The PDK used here is IHP SG13G2 with a modified .lib file: the timing, capacitance and power values were changed, while the .lef, .gds and wire RC files are unchanged. All results below are for the modified .lib, and differ from what the original PDK gives.

### src/rtl/buffer_de_escrita_if.sv
// Bus bundle for the write-back buffer: producer handshake, register-file
// write port, bypass lookup and occupancy.
interface buffer_de_escrita_if;
  logic        req_valid;
  logic [4:0]  req_address;
  logic [31:0] req_data;
  logic        req_ready;
  logic        port_stall;
  logic [4:0]  address_to_write;
  logic [31:0] data_to_write;
  logic        signal_write;
  logic [4:0]  lookup_address;
  logic        lookup_hit;
  logic [31:0] lookup_data;
  logic [4:0]  count;

  modport master (
    output req_valid, req_address, req_data, port_stall, lookup_address,
    input  req_ready, address_to_write, data_to_write, signal_write,
           lookup_hit, lookup_data, count
  );

  modport slave (
    input  req_valid, req_address, req_data, port_stall, lookup_address,
    output req_ready, address_to_write, data_to_write, signal_write,
           lookup_hit, lookup_data, count
  );
endinterface

### src/rtl/buffer_de_escrita.sv
// Write-back buffer: circular FIFO of pending register writes drained into a
// registered write port, with a combinational newest-first bypass lookup.
module buffer_de_escrita #(
  parameter int DEPTH = 4
) (
  input logic            clock_in,
  input logic            signal_reset,
  buffer_de_escrita_if.slave bus
);

  localparam int PTR_W = $clog2(DEPTH);
  localparam logic [4:0] DEPTH_C = 5'(DEPTH);

  logic [4:0]       addr_mem [DEPTH];
  logic [31:0]      data_mem [DEPTH];
  logic [PTR_W-1:0] wr_ptr;
  logic [PTR_W-1:0] rd_ptr;
  logic [PTR_W-1:0] lk_idx;
  logic [4:0]       count;
  logic             accept;
  logic             push;
  logic             pop;
  logic             write_q;
  logic [4:0]       address_q;
  logic [31:0]      data_q;
  logic             hit;
  logic [31:0]      hit_data;

  assign bus.req_ready = signal_reset && (count < DEPTH_C);
  assign accept        = bus.req_valid && bus.req_ready;
  // Writes to register 0 complete the handshake but never occupy a slot.
  assign push          = accept && (bus.req_address != 5'd0);
  assign pop           = (count != 5'd0) && !bus.port_stall;

  always_ff @(posedge clock_in) begin
    if (push) begin
      addr_mem[wr_ptr] <= bus.req_address;
      data_mem[wr_ptr] <= bus.req_data;
    end
  end

  always_ff @(posedge clock_in) begin
    if (!signal_reset) begin
      wr_ptr    <= '0;
      rd_ptr    <= '0;
      count     <= 5'd0;
      write_q   <= 1'b0;
      address_q <= 5'd0;
      data_q    <= 32'd0;
    end else begin
      if (push) wr_ptr <= wr_ptr + 1'b1;
      if (pop)  rd_ptr <= rd_ptr + 1'b1;
      case ({push, pop})
        2'b10:   count <= count + 5'd1;
        2'b01:   count <= count - 5'd1;
        default: count <= count;
      endcase
      write_q <= pop;
      if (pop) begin
        address_q <= addr_mem[rd_ptr];
        data_q    <= data_mem[rd_ptr];
      end
    end
  end

  // Scan oldest to newest so the newest queued match overrides; the output
  // register only wins when nothing in the queue matches.
  always_comb begin
    hit      = 1'b0;
    hit_data = 32'd0;
    lk_idx   = '0;
    if (signal_reset && (bus.lookup_address != 5'd0)) begin
      if (write_q && (address_q == bus.lookup_address)) begin
        hit      = 1'b1;
        hit_data = data_q;
      end
      for (int i = 0; i < DEPTH; i++) begin
        lk_idx = rd_ptr + PTR_W'(i);
        if ((5'(i) < count) && (addr_mem[lk_idx] == bus.lookup_address)) begin
          hit      = 1'b1;
          hit_data = data_mem[lk_idx];
        end
      end
    end
  end

  assign bus.lookup_hit       = hit;
  assign bus.lookup_data      = hit_data;
  assign bus.signal_write     = write_q;
  assign bus.address_to_write = address_q;
  assign bus.data_to_write    = data_q;
  assign bus.count            = count;

endmodule

### src/flat_wrapper.sv
// flat-port wrapper written by rule: the top's interface ports become plain ports
module buffer_de_escrita_flat 
#(
  parameter int DEPTH = 4
)
  (clock_in, signal_reset, bus_req_valid, bus_req_address, bus_req_data, bus_port_stall, bus_lookup_address, bus_req_ready, bus_address_to_write, bus_data_to_write, bus_signal_write, bus_lookup_hit, bus_lookup_data, bus_count);
  buffer_de_escrita_if bus_i ();
  input logic clock_in;
  input logic signal_reset;
  input wire logic [$bits(bus_i.req_valid)-1:0] bus_req_valid;
  input wire logic [$bits(bus_i.req_address)-1:0] bus_req_address;
  input wire logic [$bits(bus_i.req_data)-1:0] bus_req_data;
  input wire logic [$bits(bus_i.port_stall)-1:0] bus_port_stall;
  input wire logic [$bits(bus_i.lookup_address)-1:0] bus_lookup_address;
  output wire logic [$bits(bus_i.req_ready)-1:0] bus_req_ready;
  output wire logic [$bits(bus_i.address_to_write)-1:0] bus_address_to_write;
  output wire logic [$bits(bus_i.data_to_write)-1:0] bus_data_to_write;
  output wire logic [$bits(bus_i.signal_write)-1:0] bus_signal_write;
  output wire logic [$bits(bus_i.lookup_hit)-1:0] bus_lookup_hit;
  output wire logic [$bits(bus_i.lookup_data)-1:0] bus_lookup_data;
  output wire logic [$bits(bus_i.count)-1:0] bus_count;
  assign bus_i.req_valid = bus_req_valid;
  assign bus_i.req_address = bus_req_address;
  assign bus_i.req_data = bus_req_data;
  assign bus_i.port_stall = bus_port_stall;
  assign bus_i.lookup_address = bus_lookup_address;
  assign bus_req_ready = bus_i.req_ready;
  assign bus_address_to_write = bus_i.address_to_write;
  assign bus_data_to_write = bus_i.data_to_write;
  assign bus_signal_write = bus_i.signal_write;
  assign bus_lookup_hit = bus_i.lookup_hit;
  assign bus_lookup_data = bus_i.lookup_data;
  assign bus_count = bus_i.count;
  buffer_de_escrita #(.DEPTH(DEPTH)) u_core (.clock_in(clock_in), .signal_reset(signal_reset), .bus(bus_i));
endmodule
### config.mk
export PLATFORM = ihp-sg13g2
export DESIGN_NAME = buffer_de_escrita_flat
export DESIGN_NICKNAME = d
export VERILOG_FILES = /design/src/rtl/buffer_de_escrita_if.sv /design/src/rtl/buffer_de_escrita.sv /design/src/flat_wrapper.sv
export SDC_FILE = /design/constraint.sdc
export NUM_CORES = 1
export LEC_CHECK = 0
export BUFFER_PORTS_ARGS = -buffer_cell sg13g2_buf_2
export CORE_ASPECT_RATIO = 1.75
export CORE_UTILIZATION = 57
export CTS_BUF_LIST = sg13g2_buf_16
export CTS_CLUSTER_SIZE = 8
export DETAILED_ROUTE_END_ITERATION = 10
export GPL_TIMING_DRIVEN = 0
export LIB_FILES = /design/modified/sg13g2_stdcell_typ_1p20V_25C.lib
export PLACE_DENSITY = 0.79
export SLEW_MARGIN = 10
export SYNTH_ARGS = -nofsm -noshare
export SYNTH_HDL_FRONTEND = slang
export SYNTH_SLANG_ARGS = --single-unit
### constraint.sdc
create_clock -name clock_in -period 2.32 [get_ports clock_in]
set_input_delay 0.116 -clock clock_in [delete_from_list [all_inputs] [get_ports clock_in]]
set_output_delay 0.116 -clock clock_in [all_outputs]
set_load 0.005 [all_outputs]
### ihp-sg13g2_excerpts/config.mk
# From ihp-sg13g2/config.mk (excerpt)
# The design's config.mk overrides what is set with ?=.
export DONT_USE_CELLS += \
sg13g2_lgcp_1 \
sg13g2_sighold \
sg13g2_slgcp_1 \
sg13g2_dfrbp_2
export CORE_MARGIN ?= 17.5
export PLACE_DENSITY ?= 0.65
export MIN_ROUTING_LAYER    ?= Metal2
export MAX_ROUTING_LAYER    ?= Metal5
### ihp-sg13g2_excerpts/tech.lef
# From ihp-sg13g2/lef/sg13g2_tech.lef (excerpt)
LAYER Metal1
  TYPE ROUTING ;
  DIRECTION HORIZONTAL ;
  PITCH 0.42 ;
  WIDTH 0.16 ;
END Metal1
LAYER Metal2
  TYPE ROUTING ;
  DIRECTION VERTICAL ;
  PITCH 0.48 ;
  WIDTH 0.20 ;
END Metal2
LAYER Metal3
  TYPE ROUTING ;
  DIRECTION HORIZONTAL ;
  PITCH 0.42 ;
  WIDTH 0.20 ;
END Metal3
LAYER Metal4
  TYPE ROUTING ;
  DIRECTION VERTICAL ;
  PITCH 0.48 ;
  WIDTH 0.20 ;
END Metal4
LAYER Metal5
  TYPE ROUTING ;
  DIRECTION HORIZONTAL ;
  PITCH 0.42 ;
  WIDTH 0.20 ;
END Metal5
# From ihp-sg13g2/lef/sg13g2_stdcell.lef (excerpt)
SITE CoreSite
  CLASS CORE ;
  SIZE 0.48 BY 3.78 ;
END CoreSite
### ihp-sg13g2_excerpts/setRC.tcl
# From ihp-sg13g2/setRC.tcl (excerpt)
# Resistance in kohm and capacitance in pF, per um of wire. Final timing uses extracted values instead.
set_layer_rc -layer Metal2 -resistance 2.53519E-03 -capacitance 1.69121E-04
set_layer_rc -layer Metal3 -resistance 1.54329E-03 -capacitance 1.82832E-04
set_layer_rc -layer Metal4 -resistance 6.31424E-04 -capacitance 1.66454E-04
set_layer_rc -layer Metal5 -resistance 6.84051E-04 -capacitance 8.57431E-05
set_wire_rc -signal -resistance 2.07259E-03 -capacitance 1.73072E-04
set_wire_rc -clock -resistance 2.48603E-03 -capacitance 1.44812E-04
### ihp-sg13g2_excerpts/modified/cells.lib
/* Modified .lib (not the original IHP SG13G2 values) */
/* Excerpt of the modified library that the flow read. Cells: for some kinds of gate, the type with
   the most total area after synthesis (run 1). It also covers part of the worst setup path after
   synthesis (run 1). Delay tables are given for some arcs of that path, cut to the rows and columns
   near its slews and loads. Where several tables fit an arc's edges, the slowest sets its delay;
   tables that set no delay on this path are left out. The other tables are samples, cut to their
   first index points. Everything else is left out. */
/* /design/modified/sg13g2_stdcell_typ_1p20V_25C.lib (modified) */
library (sg13g2_stdcell_typ_1p20V_25C) {
  delay_model : table_lookup;
  capacitive_load_unit (1,pf);
  leakage_power_unit : "1pW";
  time_unit : "1ns";
  voltage_unit : "1V";
  nom_voltage : 1.2;
  power_lut_template (POWER_7x7ds1) {
    variable_1 : input_transition_time;
    variable_2 : total_output_net_capacitance;
  }
  lu_table_template (TIMING_DELAY_7x7ds1) {
    variable_1 : input_net_transition;
    variable_2 : total_output_net_capacitance;
  }
  power_lut_template (passive_POWER_7x1ds1) {
    variable_1 : input_transition_time;
  }
  cell (sg13g2_a221oi_1) {
    area : 14.5152;
    cell_leakage_power : 325.183;
    pin (Y) {
      direction : "output";
      function : "!((A1*A2)+(B1*B2)+C1)";
    }
    pin (A1) {
      direction : "input";
      capacitance : 0.00284789;
    }
    pin (A2) {
      direction : "input";
      capacitance : 0.00288237;
    }
    pin (B1) {
      direction : "input";
      capacitance : 0.00280755;
    }
    pin (B2) {
      direction : "input";
      capacitance : 0.00289977;
    }
    pin (C1) {
      direction : "input";
      capacitance : 0.00274166;
    }
  }
  cell (sg13g2_a22oi_1) {
    area : 10.8486;
    pin (Y) {
      direction : "output";
      function : "!((A1*A2)+(B1*B2))";
      timing () {
        related_pin : "A1";
        timing_sense : negative_unate;
        timing_type : combinational;
        when : "(A2 * B1)";
        cell_fall (TIMING_DELAY_7x7ds1) {
          index_1 ("0.0186, 0.0966");
          index_2 ("0.001, 0.0234");
          values ( \
            "0.0382604, 0.120116", \
            "0.0654341, 0.15627" \
          );
        }
      }
    }
    pin (A1) {
      direction : "input";
      capacitance : 0.00297947;
    }
    pin (A2) {
      direction : "input";
      capacitance : 0.00297186;
    }
    pin (B1) {
      direction : "input";
      capacitance : 0.00291636;
    }
    pin (B2) {
      direction : "input";
      capacitance : 0.00289477;
    }
  }
  cell (sg13g2_and2_1) {
    area : 9.072;
    cell_leakage_power : 189.902;
    pin (X) {
      direction : "output";
      function : "(A*B)";
      timing () {
        related_pin : "A";
        timing_sense : positive_unate;
        timing_type : combinational;
        cell_rise (TIMING_DELAY_7x7ds1) {
          index_1 ("0.0186, 0.0966, 0.174");
          index_2 ("0.001, 0.0234");
          values ( \
            "0.0470712, 0.0959082", \
            "0.0699259, 0.119454", \
            "0.0849238, 0.135038" \
          );
        }
      }
    }
    pin (A) {
      direction : "input";
      capacitance : 0.00272054;
    }
    pin (B) {
      direction : "input";
      capacitance : 0.00271365;
    }
  }
  cell (sg13g2_buf_1) {
    area : 7.2576;
    cell_leakage_power : 272.483;
    pin (X) {
      direction : "output";
      function : "A";
      internal_power () {
        related_pin : "A";
        rise_power (POWER_7x7ds1) {
          index_1 ("0.0186, 0.0966");
          index_2 ("0.001, 0.0234, 0.039");
          values ( \
            "0.00480011, 0.00514451, 0.00513567", \
            "0.00457216, 0.00485445, 0.00491896" \
          );
        }
      }
    }
    pin (A) {
      direction : "input";
      capacitance : 0.00172018;
    }
  }
  cell (sg13g2_buf_8) {
    area : 23.5872;
    pin (X) {
      direction : "output";
      function : "A";
      timing () {
        related_pin : "A";
        timing_sense : positive_unate;
        timing_type : combinational;
        cell_rise (TIMING_DELAY_7x7ds1) {
          index_1 ("0.0186, 0.0966, 0.174, 0.3294");
          index_2 ("0.001, 0.1872, 0.312");
          values ( \
            "0.0514008, 0.118414, 0.158772", \
            "0.0861842, 0.154279, 0.1945", \
            "0.108814, 0.178716, 0.21885", \
            "0.141536, 0.215544, 0.255353" \
          );
        }
      }
    }
    pin (A) {
      direction : "input";
      capacitance : 0.00650999;
    }
  }
  cell (sg13g2_dfrbpq_1) {
    area : 48.9888;
    cell_leakage_power : 1153.77;
    pin (Q) {
      direction : "output";
      function : "IQ";
      timing () {
        related_pin : "CLK";
        timing_sense : non_unate;
        timing_type : rising_edge;
        cell_rise (TIMING_DELAY_7x7ds1) {
          index_1 ("0.0186, 0.0966");
          index_2 ("0.001, 0.0234");
          values ( \
            "0.214147, 0.303532", \
            "0.26562, 0.355792" \
          );
        }
      }
    }
    pin (CLK) {
      direction : "input";
      capacitance : 0.00213265;
      internal_power () {
        rise_power (passive_POWER_7x1ds1) {
          index_1 ("0.0186, 0.0966, 0.174");
          values ( \
            "0.00751182, 0.00724914, 0.00726709" \
          );
        }
      }
    }
    pin (D) {
      direction : "input";
      capacitance : 0.00109311;
    }
    pin (RESET_B) {
      direction : "input";
      capacitance : 0.00391673;
    }
    ff (IQ,IQN) {
      clear : "RESET_B'";
      clocked_on : "CLK";
      next_state : "D";
    }
  }
  cell (sg13g2_inv_1) {
    area : 5.4432;
    cell_leakage_power : 163.808;
    pin (Y) {
      direction : "output";
      function : "!(A)";
      timing () {
        related_pin : "A";
        timing_sense : negative_unate;
        timing_type : combinational;
        cell_rise (TIMING_DELAY_7x7ds1) {
          index_1 ("0.0186, 0.0966");
          index_2 ("0.001, 0.0234");
          values ( \
            "0.0257059, 0.106121", \
            "0.0497917, 0.159224" \
          );
        }
      }
    }
    pin (A) {
      direction : "input";
      capacitance : 0.0026954;
    }
  }
  cell (sg13g2_mux2_1) {
    area : 18.144;
    cell_leakage_power : 541.946;
    pin (X) {
      direction : "output";
      function : "(!S*A0)+(S*A1)";
      internal_power () {
        related_pin : "S";
        rise_power (POWER_7x7ds1) {
          index_1 ("0.0186, 0.0966, 0.174");
          index_2 ("0.001, 0.0234");
          values ( \
            "0.00735218, 0.00766047", \
            "0.0072782, 0.00757085", \
            "0.00725293, 0.00748823" \
          );
        }
      }
    }
    pin (A0) {
      direction : "input";
      capacitance : 0.00216883;
    }
    pin (A1) {
      direction : "input";
      capacitance : 0.00225;
    }
    pin (S) {
      direction : "input";
      capacitance : 0.00393924;
    }
  }
  cell (sg13g2_mux4_1) {
    area : 38.1024;
    pin (X) {
      direction : "output";
      function : "(A0*(!S0*!S1))+(A1*(S0*!S1))+(A2*(!S0*S1))+(A3*(S0*S1))";
      timing () {
        related_pin : "S0";
        timing_sense : negative_unate;
        timing_type : combinational;
        when : "(A2 * !A3 * S1)";
        cell_fall (TIMING_DELAY_7x7ds1) {
          index_1 ("0.0186, 0.0966");
          index_2 ("0.001, 0.0234, 0.039");
          values ( \
            "0.185093, 0.26199, 0.300205", \
            "0.222707, 0.299469, 0.337787" \
          );
        }
      }
    }
    pin (A0) {
      direction : "input";
      capacitance : 0.00217027;
    }
    pin (A1) {
      direction : "input";
      capacitance : 0.0021526;
    }
    pin (A2) {
      direction : "input";
      capacitance : 0.00216922;
    }
    pin (A3) {
      direction : "input";
      capacitance : 0.00221739;
    }
    pin (S0) {
      direction : "input";
      capacitance : 0.00643405;
    }
    pin (S1) {
      direction : "input";
      capacitance : 0.00391408;
    }
  }
  cell (sg13g2_nand2b_1) {
    area : 9.072;
    cell_leakage_power : 354.986;
    pin (Y) {
      direction : "output";
      function : "!(!A_N*B)";
    }
    pin (A_N) {
      direction : "input";
      capacitance : 0.00161437;
    }
    pin (B) {
      direction : "input";
      capacitance : 0.00217827;
    }
  }
  cell (sg13g2_nand3_1) {
    area : 9.072;
    pin (Y) {
      direction : "output";
      function : "!(A*B*C)";
      timing () {
        related_pin : "A";
        timing_sense : negative_unate;
        timing_type : combinational;
        cell_fall (TIMING_DELAY_7x7ds1) {
          index_1 ("0.0186, 0.0966, 0.174");
          index_2 ("0.001, 0.0234");
          values ( \
            "0.0338258, 0.138787", \
            "0.0534539, 0.167152", \
            "0.0659376, 0.194293" \
          );
        }
      }
    }
    pin (A) {
      direction : "input";
      capacitance : 0.00207343;
    }
    pin (B) {
      direction : "input";
      capacitance : 0.00216683;
    }
    pin (C) {
      direction : "input";
      capacitance : 0.002145;
    }
  }
  cell (sg13g2_nor2_1) {
    area : 7.2576;
    cell_leakage_power : 158.384;
    pin (Y) {
      direction : "output";
      function : "!(A+B)";
    }
    pin (A) {
      direction : "input";
      capacitance : 0.00337515;
    }
    pin (B) {
      direction : "input";
      capacitance : 0.00324016;
    }
  }
  cell (sg13g2_nor4_2) {
    area : 21.7728;
    pin (Y) {
      direction : "output";
      function : "!(A+B+C+D)";
      timing () {
        related_pin : "D";
        timing_sense : negative_unate;
        timing_type : combinational;
        cell_rise (TIMING_DELAY_7x7ds1) {
          index_1 ("0.0186, 0.0966");
          index_2 ("0.001, 0.0468");
          values ( \
            "0.0466994, 0.254935", \
            "0.0649029, 0.274148" \
          );
        }
      }
    }
    pin (A) {
      direction : "input";
      capacitance : 0.00639236;
    }
    pin (B) {
      direction : "input";
      capacitance : 0.00634605;
    }
    pin (C) {
      direction : "input";
      capacitance : 0.00629599;
    }
    pin (D) {
      direction : "input";
      capacitance : 0.00614271;
    }
  }
  cell (sg13g2_o21ai_1) {
    area : 9.072;
    cell_leakage_power : 259.612;
    pin (Y) {
      direction : "output";
      function : "!((A1+A2)*B1)";
      timing () {
        related_pin : "B1";
        timing_sense : negative_unate;
        timing_type : combinational;
        when : "(!A1 * A2)";
        cell_rise (TIMING_DELAY_7x7ds1) {
          index_1 ("0.0186, 0.0966");
          index_2 ("0.001, 0.0234, 0.039");
          values ( \
            "0.0228038, 0.0903608, 0.135851", \
            "0.043493, 0.128113, 0.174592" \
          );
        }
      }
    }
    pin (A1) {
      direction : "input";
      capacitance : 0.00323669;
    }
    pin (A2) {
      direction : "input";
      capacitance : 0.00320698;
    }
    pin (B1) {
      direction : "input";
      capacitance : 0.00308124;
    }
  }
  cell (sg13g2_or2_1) {
    area : 9.072;
    cell_leakage_power : 174.64;
    pin (X) {
      direction : "output";
      function : "(A+B)";
      timing () {
        related_pin : "A";
        timing_sense : positive_unate;
        timing_type : combinational;
        cell_rise (TIMING_DELAY_7x7ds1) {
          index_1 ("0.0186, 0.0966");
          index_2 ("0.001, 0.0234");
          values ( \
            "0.0580577, 0.126011", \
            "0.0963363, 0.164829" \
          );
        }
      }
    }
    pin (A) {
      direction : "input";
      capacitance : 0.00204906;
    }
    pin (B) {
      direction : "input";
      capacitance : 0.00190661;
    }
  }
  cell (sg13g2_tiehi) {
    area : 7.2576;
    cell_leakage_power : 87.6798;
    pin (L_HI) {
      direction : "output";
      function : "1";
    }
  }
  cell (sg13g2_xnor2_1) {
    area : 14.5152;
    cell_leakage_power : 520.028;
    pin (Y) {
      direction : "output";
      function : "!(A^B)";
    }
    pin (A) {
      direction : "input";
      capacitance : 0.00421634;
    }
    pin (B) {
      direction : "input";
      capacitance : 0.00381623;
    }
  }
  cell (sg13g2_xor2_1) {
    area : 14.5152;
    pin (X) {
      direction : "output";
      function : "(A^B)";
      timing () {
        related_pin : "B";
        timing_sense : positive_unate;
        timing_type : combinational;
        when : "!A";
        cell_fall (TIMING_DELAY_7x7ds1) {
          index_1 ("0.0186, 0.0966");
          index_2 ("0.001, 0.0234");
          values ( \
            "0.103635, 0.181601", \
            "0.143588, 0.223404" \
          );
        }
      }
    }
    pin (A) {
      direction : "input";
      capacitance : 0.00430895;
    }
    pin (B) {
      direction : "input";
      capacitance : 0.00385171;
    }
  }
}
# results with the modified .lib
Word level (Yosys, flattened, before mapping):

Memory sizes are Yosys's and may differ from the RTL's. A register that Yosys moved wholly into a read port is not among the register bits.
Cells that the tools add are included.

* flip-flop bits (word level): 47
* bits in latches: 0
* RAM bits: 148
* bits in read-only memories: 0
* input port bits: 46
* output and inout port bits: 77
* memories: 2

* $add $sub $neg: 6
* multipliers: 0
* div/mod/pow operators: 0
* $lt $le $gt $ge: 5
* equality and inequality tests: 7
* shift-type cells: 0
* mux-type cells: 19
* bitwise logic cells: 0
* reduce and logical (&&, ||, !) cells: 15

Memories
* u_core.data_mem: words 4, bits a word 32, rd ports 4, clocked after memory_dff 1, wr ports 1, line buffer_de_escrita.sv:15 `logic [31:0] data_mem [DEPTH];`
* u_core.addr_mem: words 4, bits a word 5, rd ports 4, clocked after memory_dff 1, wr ports 1, line buffer_de_escrita.sv:14 `logic [4:0] addr_mem [DEPTH];`

Operator list (count)
* 32-bit 2-to-1 mux: 6
* 5-bit == test: 5
* 5-bit nonzero test: 3
* 1-bit logical AND: 10
* 1-bit by 5-bit < comparator with 1-bit output, first input constant: 2
* 2-bit by 5-bit < comparator with 1-bit output, first input constant: 2
* 5-bit one-hot mux with 2 select lines: 1
* 1-bit 2-to-1 mux: 8
* 2-bit 2-to-1 mux: 4
* 5-bit by 1-bit adder with 5-bit output, second input constant: 1
* 5-bit by 3-bit < comparator with 1-bit output, second input constant: 1
* 5-bit by 1-bit subtractor with 5-bit output, second input constant: 1
* 2-bit by 1-bit adder with 2-bit output, second input constant: 2
* 2-bit adder, second input constant: 2
* 2-bit by 1-bit == test with 1-bit output, second input constant: 1
* 2-bit == test, second input constant: 1
* 2-bit nonzero test: 1
* 1-bit logical NOT: 1

Logic depth before layout (Yosys ltp):

Gate-level depths: netlist (run 1).

* word-level depth: 8
* gate-level depth with buffers: 11
* depth with buffers taken out: 7

Least setup slack after synthesis (run 1):

Ideal clock, no wire load.

* path kind: register to output
* start: register u_core.rd_ptr[0]
* end: output port bus_lookup_data[10]
* data arrival time: 1262 ps
* path slack: 942 ps
* stages on the path, launching flop included: 11
* path buffers: 3
* cell sequence: dfrbpq_1 > buf_8 > buf_8 > mux4_1 > xor2_1 > nor4_2 > nand3_1 > nor4_2 > buf_8 > a22oi_1 > o21ai_1

* cells in the longest elaborated chain, start to end: 8
* elaborated cells on any way between the ends: 15
* classes of those cells: 3 x add/sub; 3 x eq/ne; 4 x mux; 3 x reduce/logical; 2 x memory

RTL lines
* start: declaration: line buffer_de_escrita.sv:17 `logic [PTR_W-1:0] rd_ptr;`
* start signal: assignment: line buffer_de_escrita.sv:52 `if (pop) rd_ptr <= rd_ptr + 1'b1;`
* 2-bit by 1-bit adder with 2-bit output: line buffer_de_escrita.sv:78 `lk_idx = rd_ptr + PTR_W'(i);`
* memory 4 x 5 bit
* 5-bit == test: line buffer_de_escrita.sv:79 `if ((5'(i) < count) && (addr_mem[lk_idx] == bus.lookup_address)) begin`
* 1-bit logical AND: line buffer_de_escrita.sv:79
* 32-bit 2-to-1 mux (2 in series): line buffer_de_escrita.sv:79
* 32-bit 2-to-1 mux *: line buffer_de_escrita.sv:79
* 32-bit 2-to-1 mux *: line buffer_de_escrita.sv:72 `if (signal_reset && (bus.lookup_address != 5'd0)) begin`
* end: declaration: line flat_wrapper.sv:20 `output wire logic [$bits(bus_i.lookup_data)-1:0] bus_lookup_data;`

Mark *: on every way between the ends. The rest lies on a longest branch, timed or not.

Worst setup path in the final report (run 1):

* start: register u_core.rd_ptr[1]
* end: output port bus_lookup_data[9]

Same word-level chain as after synthesis.

Use of the excerpt's cells after synthesis (run 1):

Cells by type
* dfrbpq_1: count 197, area 9650.8 um^2
* mux2_1: count 301, area 5461.3 um^2
* mux4_1: count 84, area 3200.6 um^2
* buf_1: count 65, area 471.7 um^2
* a221oi_1: count 32, area 464.5 um^2
* a22oi_1: count 32, area 347.2 um^2
* nand2b_1: count 37, area 335.7 um^2
* nand3_1: count 37, area 335.7 um^2
* o21ai_1: count 35, area 317.5 um^2
* and2_1: count 29, area 263.1 um^2
* xnor2_1: count 18, area 261.3 um^2
* buf_8: count 9, area 212.3 um^2
* xor2_1: count 14, area 203.2 um^2
* nor2_1: count 16, area 116.1 um^2
* nor4_2: count 2, area 43.5 um^2
* or2_1: count 2, area 18.1 um^2
* inv_1: count 3, area 16.3 um^2
* tiehi: count 1, area 7.3 um^2
* types not in the excerpt (15): count 88, area 925.3 um^2
* total: count 1002, area 22651.6 um^2

Cell delays on the worst setup path before layout (run 1):

Ideal clock, no wire load.

* path kind: register to output
* clock arrival at the launching flip-flop: 0.0000 ns

Arc by arc
* dfrbpq_1: arc CLK -> Q, transitions rise -> rise, input transition 0.0000 ns, output load 0.0066 pF, arc delay 0.2242 ns
* buf_8: arc A -> X, transitions rise -> rise, input transition 0.0530 ns, output load 0.0393 pF, arc delay 0.0806 ns
* buf_8: arc A -> X, transitions rise -> rise, input transition 0.0316 ns, output load 0.0618 pF, arc delay 0.0791 ns
* mux4_1: arc S0 -> X, transitions rise -> fall, input transition 0.0407 ns, output load 0.0038 pF, arc delay 0.2053 ns
* xor2_1: arc B -> X, transitions fall -> fall, input transition 0.0389 ns, output load 0.0059 pF, arc delay 0.1313 ns
* nor4_2: arc D -> Y, transitions fall -> rise, input transition 0.0799 ns, output load 0.0021 pF, arc delay 0.0660 ns
* nand3_1: arc A -> Y, transitions rise -> fall, input transition 0.0649 ns, output load 0.0084 pF, arc delay 0.0820 ns
* nor4_2: arc D -> Y, transitions fall -> rise, input transition 0.0761 ns, output load 0.0258 pF, arc delay 0.1731 ns
* buf_8: arc A -> X, transitions rise -> rise, input transition 0.2064 ns, output load 0.0296 pF, arc delay 0.1265 ns
* a22oi_1: arc A1 -> Y, transitions rise -> fall, input transition 0.0338 ns, output load 0.0030 pF, arc delay 0.0510 ns
* o21ai_1: arc B1 -> Y, transitions fall -> rise, input transition 0.0448 ns, output load 0.0050 pF, arc delay 0.0428 ns

* data arrival time: 1.2621 ns
* required time: 2.2040 ns
* path slack: 0.9419 ns

# results with the modified .lib
==> flow_summary_export.csv, run 1 <==
group,metric,value,unit
timing,hold_slack,0.0855,ns
final_layout,layout.cell_area.non_filler,28200,um2
setup_path,worstSetupPathType,"flip-flop to output port",
drt,vias_per_cell,6.97,
placement,gpl.final_weighted_congestion,0.502,
drt,drtAntennaViolNets,0,
final_layout,leading_cell_type_in_the_layout_fill_and_taps_excluded,"sg13g2_mux2_1",
timing,maxClockFrequency,449,MHz
timing,tightestPinTransition,0.445,ns
pwr,vdd_ir_drop_max,6.25,mV
drt,routed_wl,54700,um
clock_tree,cts-buffers-inserted,49,
timing,max_fanout_violation_count,1,
placement,dp.final_hpwl,41000,um
global_route,grt_antenna_before_repair,0,
global_route,grt_remaining_overflow,0,
logic_synthesis,syn_inst,1002,
pwr,pwr_cell_area,451,nW/um2
setup_path,arrival,2.11,ns
timing,setup_viol,0,
logic_synthesis,synth.yosys.warnings,1,
global_route,first_pass_grt_wire_length,80000,um
clock_tree,cts_hold_buf,0,
setup_path,r2r_slack,0.22,ns
timing,setup_slack,0.0925,ns
final_layout,layout.cells.most_common_list,"sg13g2_mux2_1, sg13g2_tiehi, sg13g2_dfrbpq_1, sg13g2_buf_2, sg13g2_buf_1",
timing,final.setup_skew,0.00646,ns
clock_tree,htreeDepth,5,
clock_tree,cts_tree,"built",
timing,finalWorstPathRequiredPeriod,2.23,ns
floorplan,fp.dieArea,55500,um2
placement,detailedPlace.worstSlack,-0.0896,ns
setup_path,crit_path_required_time,2.20,ns
job,max_cap_violations,0,
placement,detailed_place.area,25700,um2
placement,port_buffers,112,
clock_tree,clk_latency,0.24,ns
setup_path,type_of_element_launching_the_critical_path,"flip-flop",
min_path,worstHoldPathType,"input pin to flip-flop",
logic_synthesis,synth_area_per_cell,22.6,um2
setup_path,timing.reg2reg.worst_path_depth,12,
min_path,worst_hold_path.num_cells,2,
floorplan,dieHeight,299,um
drt,route.vias.total,10117,
clock_tree,cts.sink_count,197,
logic_synthesis,synth_area,22700,um2
floorplan,die_w,186,um
setup_path,path_max_fanout,8,
logic_synthesis,post_synth_num_cell_types,33,
global_route,first_global_vias,10051,
timing,slew-limit-headroom,0.823,
timing,final_min_period_over_clock_period,0.960,
pwr,static-leakage-power,1.68,uW
clock_tree,worst_case_clock_buffer_depth,3,
final_layout,layout_area_growth_over_synthesis,24.5,%
timing,unrepaired_setup_endpoints_after_global_routing,"no",
drt,routed_wire_length_per_instance,37.7,um
final_layout,n_antenna_cell,0,
logic_synthesis,synth.yosys.seq_area_share,0.426,
logic_synthesis,synth.ff_latch_count,197,
run_status,run_status,"finished, violations left",
setup_path,r2r_start,"u_core.bus.count[2]",
drt,drt_iter0_markers,695,
min_path,whs_endpoint,"u_core.data_mem[2][25]",
clock_tree,cts.clk_slew.worst_paths,0.02,ns
final_layout,num-nets-final,1495,
floorplan,core-area,39200,um2
timing,drv_slew,0,
drt,drc_errors,0,
floorplan,tapCellCount,0,
global_route,groute.usage.overall,0.131,
final_layout,drive_gt1_frac,0.171,
drt,drt-pass1-iter-count,5,
floorplan,top_level_ports,123,
setup_path,ff_to_ff_end,"u_core.data_mem[1][7]",
floorplan,fp-row-count,69,
floorplan,initial_utilization,0.578,
setup_path,end_kind,"output port",
run_status,violations_in_the_final_reports,"fanout limit",
global_route,grt_max_degree,17,
min_path,hp-start,"bus_req_data[25]",
clock_tree,root_buffer,"sg13g2_buf_16",
timing,timing_hold_violations_final,0,
-- metrics by stage --
stage	instances	power (uW)	setup TNS [ns]	util
after CTS	1451	12600	0	0.715
after detailed placement	1393	8950	-0.665	0.656
final	1452	12700	0	0.720
after floorplan	1198	7690	0	-
after global placement	1310	8670	0	0.640
after global routing	1452	13300	0	0.720
-- flip-flops by register name (all words and copies together), names as in the netlist, named ones only --
register	cells
u_core.bus.signal_write	1
u_core.bus.address_to_write	5
u_core.bus.data_to_write	32
u_core.addr_mem	20
u_core.wr_ptr	2
u_core.rd_ptr	2
u_core.data_mem	128
u_core.bus.count	5
-- routing by layer --
metal   global-route usage  routed length, um  vias up
Metal1                   -                  -     4749
Metal2               0.353              29100     4837
Metal3               0.176              21000      521
Metal4              0.0134               4580       10
Metal5                   0                 68        -
-- cells in the mapped netlist --
cell type / count / share of area
sg13g2_mux2_1: 301 / 0.24
sg13g2_a21o_1: 1 / 0.00056
sg13g2_inv_1: 3 / 0.00072
sg13g2_nor3_1: 1 / 0.00040
sg13g2_nor2_1: 16 / 0.0051
sg13g2_nor4_2: 2 / 0.0019
sg13g2_dfrbpq_1: 197 / 0.43
sg13g2_buf_16: 1 / 0.0020
sg13g2_mux4_1: 84 / 0.14
sg13g2_a22oi_1: 32 / 0.015
sg13g2_buf_8: 9 / 0.0094
sg13g2_and3_2: 1 / 0.00056
sg13g2_buf_2: 10 / 0.0040
sg13g2_and2_1: 29 / 0.012
sg13g2_o21ai_1: 35 / 0.014
sg13g2_a21oi_1: 15 / 0.0060
sg13g2_nand4_1: 3 / 0.0014
sg13g2_nand2_1: 27 / 0.0087
sg13g2_buf_4: 19 / 0.012
sg13g2_xor2_1: 14 / 0.0090
sg13g2_xnor2_1: 18 / 0.012
sg13g2_or3_1: 1 / 0.00056
sg13g2_nor4_1: 4 / 0.0019
sg13g2_a221oi_1: 32 / 0.021
sg13g2_nor2b_1: 2 / 0.00080
sg13g2_and3_1: 1 / 0.00056
sg13g2_nor3_2: 1 / 0.00072
sg13g2_buf_1: 65 / 0.021
sg13g2_or2_1: 2 / 0.00080
sg13g2_nand3_1: 37 / 0.015
sg13g2_tiehi: 1 / 0.00032
sg13g2_nor2_2: 1 / 0.00048
sg13g2_nand2b_1: 37 / 0.015
-- final cells by class --
type                       instances  area (um2)
fill                            1643       11000
clock inverter                     5        27.2
timing repair buffer             201        1850
tie                              197        1430
buffer                           103        1120
inverter                           3        16.3
sequential                       197        9650
multi-input combinational        697       11900
clock buffer                      49        2220
-- logic make-up (layout without fill, tap and decap cells) --
kind of cell / Yosys count / count (layout) / share of synthesized area
mux: 385 / 385 / 0.382
flops: 197 / 197 / 0.426
simple gates: 165 / 165 / 0.0652
compound gates: 115 / 115 / 0.0564
buf+inv: 107 / 361 / 0.0491
xor+xnor: 32 / 32 / 0.0205
other cells: 1 / 197 / 0.000320
-- worst max-delay path, cell delays in order, from the launching register on --
cell	delay [ns]
sg13g2_dfrbpq_1	0.23
sg13g2_buf_4	0.12
sg13g2_buf_8	0.08
sg13g2_buf_4	0.08
sg13g2_buf_2	0.14
sg13g2_buf_1	0.16
sg13g2_buf_2	0.19
sg13g2_buf_1	0.17
sg13g2_buf_1	0.26
sg13g2_mux4_1	0.19
sg13g2_a22oi_1	0.08
sg13g2_o21ai_1	0.08
sg13g2_buf_2	0.09
-- power by group --
| group | switching, uW | internal [uW] | total (uW) |
|---|---|---|---|
| Clock | 1060 | 2580 | 3640 |
| Combinational | 1760 | 2500 | 4260 |
| Sequential | 643 | 4180 | 4830 |
| Total | 3460 | 9260 | 12700 |
-- timing repair --
item / CTS / global route
resized for setup: 22 / 44
cloned: 0 / 0
pin swaps: 2 / 15
endpoints found under the setup margin: 32 / 31
setup buffers: 4 / 2
-- worst max-delay path by stage --
| stage | start | end | slack, ns | cells past startpoint |
|---|---|---|---|---|
| 3_5_place_dp | flip-flop | bus_lookup_data[13] | -0.09 | 12 |
| 4_1_cts | u_core.rd_ptr[0] | bus_lookup_data[18] | 0.006 | 14 |
| 6_report | u_core.rd_ptr[1] | bus_lookup_data[9] | 0.09 | 12 |
| 5_1_grt | u_core.rd_ptr[1] | bus_lookup_data[9] | 0.009 | 12 |
| 2_1_floorplan | u_core.rd_ptr[0] | bus_lookup_data[10] | 0.94 | 10 |
| 3_3_place_gp | flip-flop | bus_lookup_data[13] | 0.39 | 9 |
Note: power is estimated with default switching activity, not from simulation.
==> inputs of run 2 (changes only) <==
--- a/config.mk
+++ b/config.mk
@@ -5,15 +5,14 @@
 export SDC_FILE = /design/constraint.sdc
 export NUM_CORES = 1
 export LEC_CHECK = 0
-export BUFFER_PORTS_ARGS = -buffer_cell sg13g2_buf_2
+export BUFFER_PORTS_ARGS = -buffer_cell sg13g2_buf_4
 export CORE_ASPECT_RATIO = 1.75
-export CORE_UTILIZATION = 57
+export CORE_UTILIZATION = 28
 export CTS_BUF_LIST = sg13g2_buf_16
 export CTS_CLUSTER_SIZE = 8
 export DETAILED_ROUTE_END_ITERATION = 10
 export GPL_TIMING_DRIVEN = 0
 export LIB_FILES = /design/modified/sg13g2_stdcell_typ_1p20V_25C.lib
-export PLACE_DENSITY = 0.79
 export SLEW_MARGIN = 10
 export SYNTH_ARGS = -nofsm -noshare
 export SYNTH_HDL_FRONTEND = slang
# results with the modified .lib
==> flow_summary_export.csv, run 2 (synthesis results as in run 1) <==
group,metric,value,unit
min_path,hp-start,"bus_req_data[9]",
global_route,groute.usage.overall,0.0782,
timing,final_sum_of_negative_setup_slack,0,ns
min_path,worstHoldPathType,"input pin to flip-flop",
drt,drtAntennaViolNets,0,
setup_path,r2r_slack,0.18,ns
drt,drc_errors,0,
timing,unrepaired_setup_endpoints_after_global_routing,"no",
timing,drv_slew,0,
drt,drt_iter0_markers,645,
pwr,vdd_ir_drop_max,4.71,mV
setup_path,timing.critical_path.cells,"buf_8 -> buf_8 -> buf_4 -> mux4_1 -> xor2_1 -> nor4_2 -> nand3_1 -> nor4_2 -> buf_1 -> buf_8 -> buf_4 -> a22oi_1 -> o21ai_1 -> buf_4",
placement,placedCellCount,1393,
final_layout,layout_area_growth_over_synthesis,27.5,%
setup_path,crit_path_required_time,2.20,ns
pwr,pwr_cell_area,445,nW/um2
setup_path,critical_path.slowest_cell,"sg13g2_dfrbpq_1",
final_layout,num-nets-final,1496,
setup_path,path_delay_family,"buffers and inverters",
job,max_cap_violations,0,
floorplan,fp-row-count,99,
drt,drt-pass1-iter-count,5,
placement,gpl.final_weighted_congestion,0.486,
timing,finalWorstPathRequiredPeriod,2.17,ns
drt,vias_per_cell,6.91,
timing,setup_viol,0,
drt,route.layer.metal2.wl,34100,um
setup_path,arrival,2.05,ns
clock_tree,cts.clk_slew.worst_paths,0.02,ns
global_route,grt_max_degree,17,
final_layout,registers.top_by_ff_count,"u_core.data_mem",
min_path,worst_hold_path.num_cells,2,
floorplan,dieHeight,411,um
global_route,first_pass_grt_wire_length,86500,um
floorplan,die_w,250,um
drt,routed_wl,62000,um
global_route,first_global_vias,9726,
drt,route.metal4.wl,4450,um
setup_path,r2r_start,"u_core.bus.count[2]",
placement,dp.final_hpwl,49300,um
floorplan,core-area,80300,um2
timing,tightestPinTransition,0.465,ns
run_status,run_status,"finished, violations left",
final_layout,largest_register_ffs,128,
global_route,grt_antenna_before_repair,0,
floorplan,top_level_ports,123,
run_status,violations_in_the_final_reports,"fanout limit",
clock_tree,cts-buffers-inserted,49,
placement,port_buffers,112,
final_layout,layout.cells.most_common_list,"sg13g2_mux2_1, sg13g2_tiehi, sg13g2_dfrbpq_1, sg13g2_buf_4, sg13g2_buf_1",
final_layout,layout.cell_area.non_filler,28900,um2
setup_path,ff_to_ff_end,"u_core.data_mem[1][7]",
clock_tree,cts.sink_count,197,
setup_path,cp_num_buf_inv,7,
clock_tree,clk_latency,0.24,ns
global_route,grt_remaining_overflow,0,
final_layout,n_antenna_cell,0,
setup_path,timing.reg2reg.worst_path_depth,12,
setup_path,cp.depth,14,
clock_tree,worst_case_clock_buffer_depth,3,
min_path,whs_endpoint,"u_core.data_mem[1][9]",
setup_path,path_max_fanout,8,
final_layout,drive_gt1_frac,0.173,
floorplan,tapCellCount,0,
timing,final.setup_skew,0.00687,ns
pwr,p_total,12900,uW
setup_path,end_kind,"output port",
floorplan,fp.dieArea,103000,um2
setup_path,worstSetupPathType,"flip-flop to output port",
final_layout,final_core_utilization,0.360,
setup_path,critPathMaxStageDelay,0.24,ns
setup_path,type_of_element_launching_the_critical_path,"flip-flop",
placement,detailed_place.area,26300,um2
timing,slew-limit-headroom,0.815,
drt,route.vias.total,10035,
drt,routed_wire_length_per_instance,42.7,um
timing,timing_hold_violations_final,0,
final_layout,final_cells,1453,
timing,maxClockFrequency,462,MHz
floorplan,initial_utilization,0.282,
final_layout,leading_cell_type_in_the_layout_fill_and_taps_excluded,"sg13g2_mux2_1",
pwr,static-leakage-power,5.49,uW
clock_tree,cts_hold_buf,0,
clock_tree,cts_tree,"built",
drt,route.metal3.wl,23400,um
clock_tree,htreeDepth,5,
timing,final_min_period_over_clock_period,0.933,
timing,max_fanout_violation_count,1,
clock_tree,root_buffer,"sg13g2_buf_16",
[run 2: cell types whose count changed in the layout (fill, tap and decap cells not counted), sizes merged]
| cell | change |
|---|---|
| buf | +1 |
[run 2: cell type report]
cell class	count	area [um2]
clock buffer	49	2220
buffer	102	1120
sequential	197	9650
multi-input combinational	697	11900
inverter	3	16.3
tie	197	1430
clock inverter	5	27.2
fill	4987	51400
timing repair buffer	203	2530
[run 2: worst register-to-register path, stage delays in order (launching register included)]
cell,delay [ns]
sg13g2_dfrbpq_1,0.27
sg13g2_or3_1,0.17
sg13g2_buf_1,0.11
sg13g2_nor2_1,0.08
sg13g2_and3_1,0.09
sg13g2_buf_2,0.10
sg13g2_nand2_1,0.08
sg13g2_nor2_1,0.07
sg13g2_buf_4,0.11
sg13g2_buf_1,0.24
sg13g2_buf_4,0.19
sg13g2_buf_1,0.26
sg13g2_mux2_1,0.22
[run 2: timing repair]
action | in CTS | in global routing
endpoints found under the setup margin | 32 | 29
setup buffers | 6 | 2
resized for setup | 46 | 31
hold endpoints to repair | 0 | 0
pin swaps | 7 | 17
[run 2: through the flow]
step                setup slack [ns]  hold slack (ns)
floorplan                      0.942            0.255
global placement               0.302            0.323
detailed placement            -0.154            0.323
CTS                          0.00150           0.0324
global route                 0.00526           0.0259
finish                         0.155           0.0733
[run 2: per-layer routing]
metal / vias up / GRT usage / part of all wire
Metal4: 2 / 0.00518 / 0.072
Metal3: 477 / 0.104 / 0.38
Metal5: - / 0 / 0.000048
Metal2: 4795 / 0.214 / 0.55
Metal1: 4761 / - / -
[run 2: power by group]
part	switching (uW)	internal (uW)
Combinational	1780	2610
Sequential	651	4180
Clock	1060	2580
[run 2: worst max path at each step]
stage | startpoint | endpoint | slack (ns)
after global routing | flip-flop | bus_lookup_data[29] | 0.005
final | u_core.rd_ptr[0] | bus_lookup_data[29] | 0.15
after CTS | flip-flop | bus_lookup_data[10] | 0.001
after floorplan | u_core.rd_ptr[0] | bus_lookup_data[10] | 0.94
after detailed placement | flip-flop | bus_lookup_data[18] | -0.15
after global placement | flip-flop | bus_lookup_data[19] | 0.30
==> inputs of run 3 (changes only) <==
--- a/config.mk
+++ b/config.mk
@@ -7,12 +7,13 @@
 export LEC_CHECK = 0
 export BUFFER_PORTS_ARGS = -buffer_cell sg13g2_buf_4
 export CORE_ASPECT_RATIO = 1.75
-export CORE_UTILIZATION = 28
+export CORE_UTILIZATION = 45
 export CTS_BUF_LIST = sg13g2_buf_16
 export CTS_CLUSTER_SIZE = 8
 export DETAILED_ROUTE_END_ITERATION = 10
 export GPL_TIMING_DRIVEN = 0
 export LIB_FILES = /design/modified/sg13g2_stdcell_typ_1p20V_25C.lib
+export PLACE_DENSITY = 0.67
 export SLEW_MARGIN = 10
 export SYNTH_ARGS = -nofsm -noshare
 export SYNTH_HDL_FRONTEND = slang
==> constraint.sdc (replaced) <==
create_clock -name clock_in -period 1.89 [get_ports clock_in]
set_input_delay 0.0945 -clock clock_in [delete_from_list [all_inputs] [get_ports clock_in]]
set_output_delay 0.0945 -clock clock_in [all_outputs]
set_load 0.005 [all_outputs]
# results with the modified .lib
==> flow_summary_export.csv, run 3 (synthesis results as in run 1) <==
group,metric,value,unit
placement,port_buffers,112,
setup_path,type_of_element_launching_the_critical_path,"flip-flop",
final_layout,layout.cell_area.non_filler,29800,um2
drt,route.vias.total,9755,
pwr,static-leakage-power,2.64,uW
timing,setup_slack,-0.140,ns
pwr,p_total,15800,uW
setup_path,timing.reg2reg.worst_path_depth,12,
final_layout,filler_cell_count,2412,
setup_path,arrival,1.94,ns
setup_path,r2r_slack,0.09,ns
final_layout,final_cells,1482,
final_layout,num-nets-final,1525,
final_layout,leading_cell_type_in_the_layout_fill_and_taps_excluded,"sg13g2_mux2_1",
timing,tightestPinTransition,0.297,ns
pwr,pwr_cell_area,530,nW/um2
clock_tree,worst_case_clock_buffer_depth,3,
final_layout,registers.top_by_ff_count,"u_core.data_mem",
floorplan,initial_utilization,0.455,
setup_path,worstSetupPathType,"flip-flop to output port",
final_layout,layout.cells.most_common_list,"sg13g2_mux2_1, sg13g2_tiehi, sg13g2_dfrbpq_1, sg13g2_buf_4, sg13g2_buf_1",
global_route,first_pass_grt_wire_length,80700,um
clock_tree,cts.clk_slew.worst_paths,0.02,ns
final_layout,layout_area_growth_over_synthesis,31.7,%
clock_tree,clk_latency,0.25,ns
timing,maxClockFrequency,493,MHz
setup_path,r2r_start,"u_core.bus.count[2]",
timing,drv_slew,0,
clock_tree,cts_tree,"built",
clock_tree,cts-buffers-inserted,49,
clock_tree,cts_hold_buf,0,
floorplan,die_w,205,um
global_route,layer_with_the_highest_usage_after_global_routing,"Metal2",
drt,drt-pass1-iter-count,5,
drt,drt_iter0_markers,540,
job,max_cap_violations,0,
global_route,first_global_vias,10004,
floorplan,top_level_ports,123,
floorplan,core-area,49800,um2
pwr,vdd_ir_drop_max,5.34,mV
global_route,groute.usage.overall,0.108,
placement,detailed_place.area,26300,um2
setup_path,crit_path_required_time,1.80,ns
drt,routed_wire_length_per_instance,37.3,um
final_layout,final_core_utilization,0.599,
timing,setup_viol,32,
drt,vias_per_cell,6.58,
global_route,grt_max_degree,17,
global_route,metal2_resource_use_gr,0.289,
global_route,grt_remaining_overflow,0,
timing,final_min_period_over_clock_period,1.07,
timing,slew-limit-headroom,0.881,
clock_tree,cts.sink_count,197,
timing,max_fanout_violation_count,1,
clock_tree,root_buffer,"sg13g2_buf_16",
drt,drtAntennaViolNets,0,
min_path,worstHoldPathType,"input pin to flip-flop",
final_layout,n_antenna_cell,0,
drt,routed_wl,55200,um
global_route,grt_antenna_before_repair,0,
global_route,grt_use_metal4,0.00899,
final_layout,largest_register_ffs,128,
drt,drc_errors,0,
final_layout,drive_gt1_frac,0.198,
floorplan,fp-row-count,78,
placement,placedCellCount,1393,
timing,timing_hold_violations_final,0,
timing,finalWorstPathRequiredPeriod,2.03,ns
setup_path,ff_to_ff_end,"u_core.data_mem[2][20]",
setup_path,end_kind,"output port",
timing,final.setup_skew,0.00620,ns
run_status,violations_in_the_final_reports,"fanout limit, setup timing",
placement,gpl.final_weighted_congestion,0.495,
setup_path,path_max_fanout,8,
clock_tree,htreeDepth,5,
floorplan,fp.dieArea,67900,um2
floorplan,dieHeight,332,um
placement,dp.final_hpwl,42500,um
global_route,globalRoutemetal3Util,0.151,
setup_path,worstSetupStartpoint,"u_core.rd_ptr[0]",
run_status,run_status,"finished, violations left",
setup_path,critical_path.endpoint,"bus_lookup_data[30]",
timing,unrepaired_setup_endpoints_after_global_routing,"yes",
floorplan,tapCellCount,0,
[run 3: changes by cell type in the layout (fill, tap and decap cells not counted), sizes merged]
cell,previous run,this run
buf,354,383
[run 3: final cells by class]
class                      count  area [um2]  area share
multi-input combinational    697       11900       0.398
sequential                   197        9650       0.324
timing repair buffer         231        3330       0.112
clock buffer                  49        2220      0.0745
tie                          197        1430      0.0479
buffer                       103        1270      0.0426
clock inverter                 5        27.2    0.000912
inverter                       3        16.3    0.000547
[run 3: how the worst min path moves through the flow]
stage,startpoint,end,slack (ns),cells past startpoint
5_1_grt,bus_req_data[6],u_core.data_mem[0][6],0.001,2
3_3_place_gp,bus_req_data[14],u_core.data_mem[1][14],0.30,2
2_1_floorplan,bus_req_address[2],u_core.addr_mem[1][2],0.23,1
4_1_cts,bus_req_data[17],u_core.data_mem[0][17],0.004,2
6_report,bus_req_data[9],u_core.data_mem[1][9],0.05,2
3_5_place_dp,bus_req_data[20],u_core.data_mem[3][20],0.30,2
[run 3: metrics by stage]
stage / worst slack [ns] / TNS, ns / hold WS (ns)
final: -0.140 / -2.96 / 0.0510
after global routing: -0.253 / -6.91 / 0.00134
after CTS: -0.175 / -3.73 / 0.00418
after detailed placement: -0.447 / -27.24 / 0.301
after global placement: -0.0557 / -0.0781 / 0.301
after floorplan: 0.533 / 0 / 0.234
[run 3: what timing repair did]
item / in CTS / in global routing
setup buffers: 26 / 10
pin swaps: 31 / 29
setup endpoints to repair: 130 / 132
gates resized for setup: 152 / 26
[run 3: worst max-delay path, cell delays in order, from the launching register on]
cell             delay [ns]
sg13g2_dfrbpq_2        0.25
sg13g2_buf_8           0.08
sg13g2_buf_16          0.06
sg13g2_buf_16          0.06
sg13g2_buf_1           0.07
sg13g2_mux4_1          0.21
sg13g2_xor2_1          0.13
sg13g2_nor4_1          0.13
sg13g2_and3_2          0.14
sg13g2_nor4_2          0.04
sg13g2_buf_8           0.09
sg13g2_buf_16          0.07
sg13g2_buf_16          0.07
sg13g2_a22oi_1         0.08
sg13g2_o21ai_1         0.11
sg13g2_buf_4           0.10
[run 3: routing by layer]
layer	vias up	wire, um
Metal5	-	1
Metal4	2	3530
Metal3	355	21700
Metal2	4587	30000
Metal1	4811	-
[run 3: power breakdown]
part           switching (uW)  total (uW)  internal [uW]
registers                 788        5920           5130
logic                    2120        5470           3340
clock network            1260        4430           3160
total                    4170       15800          11600
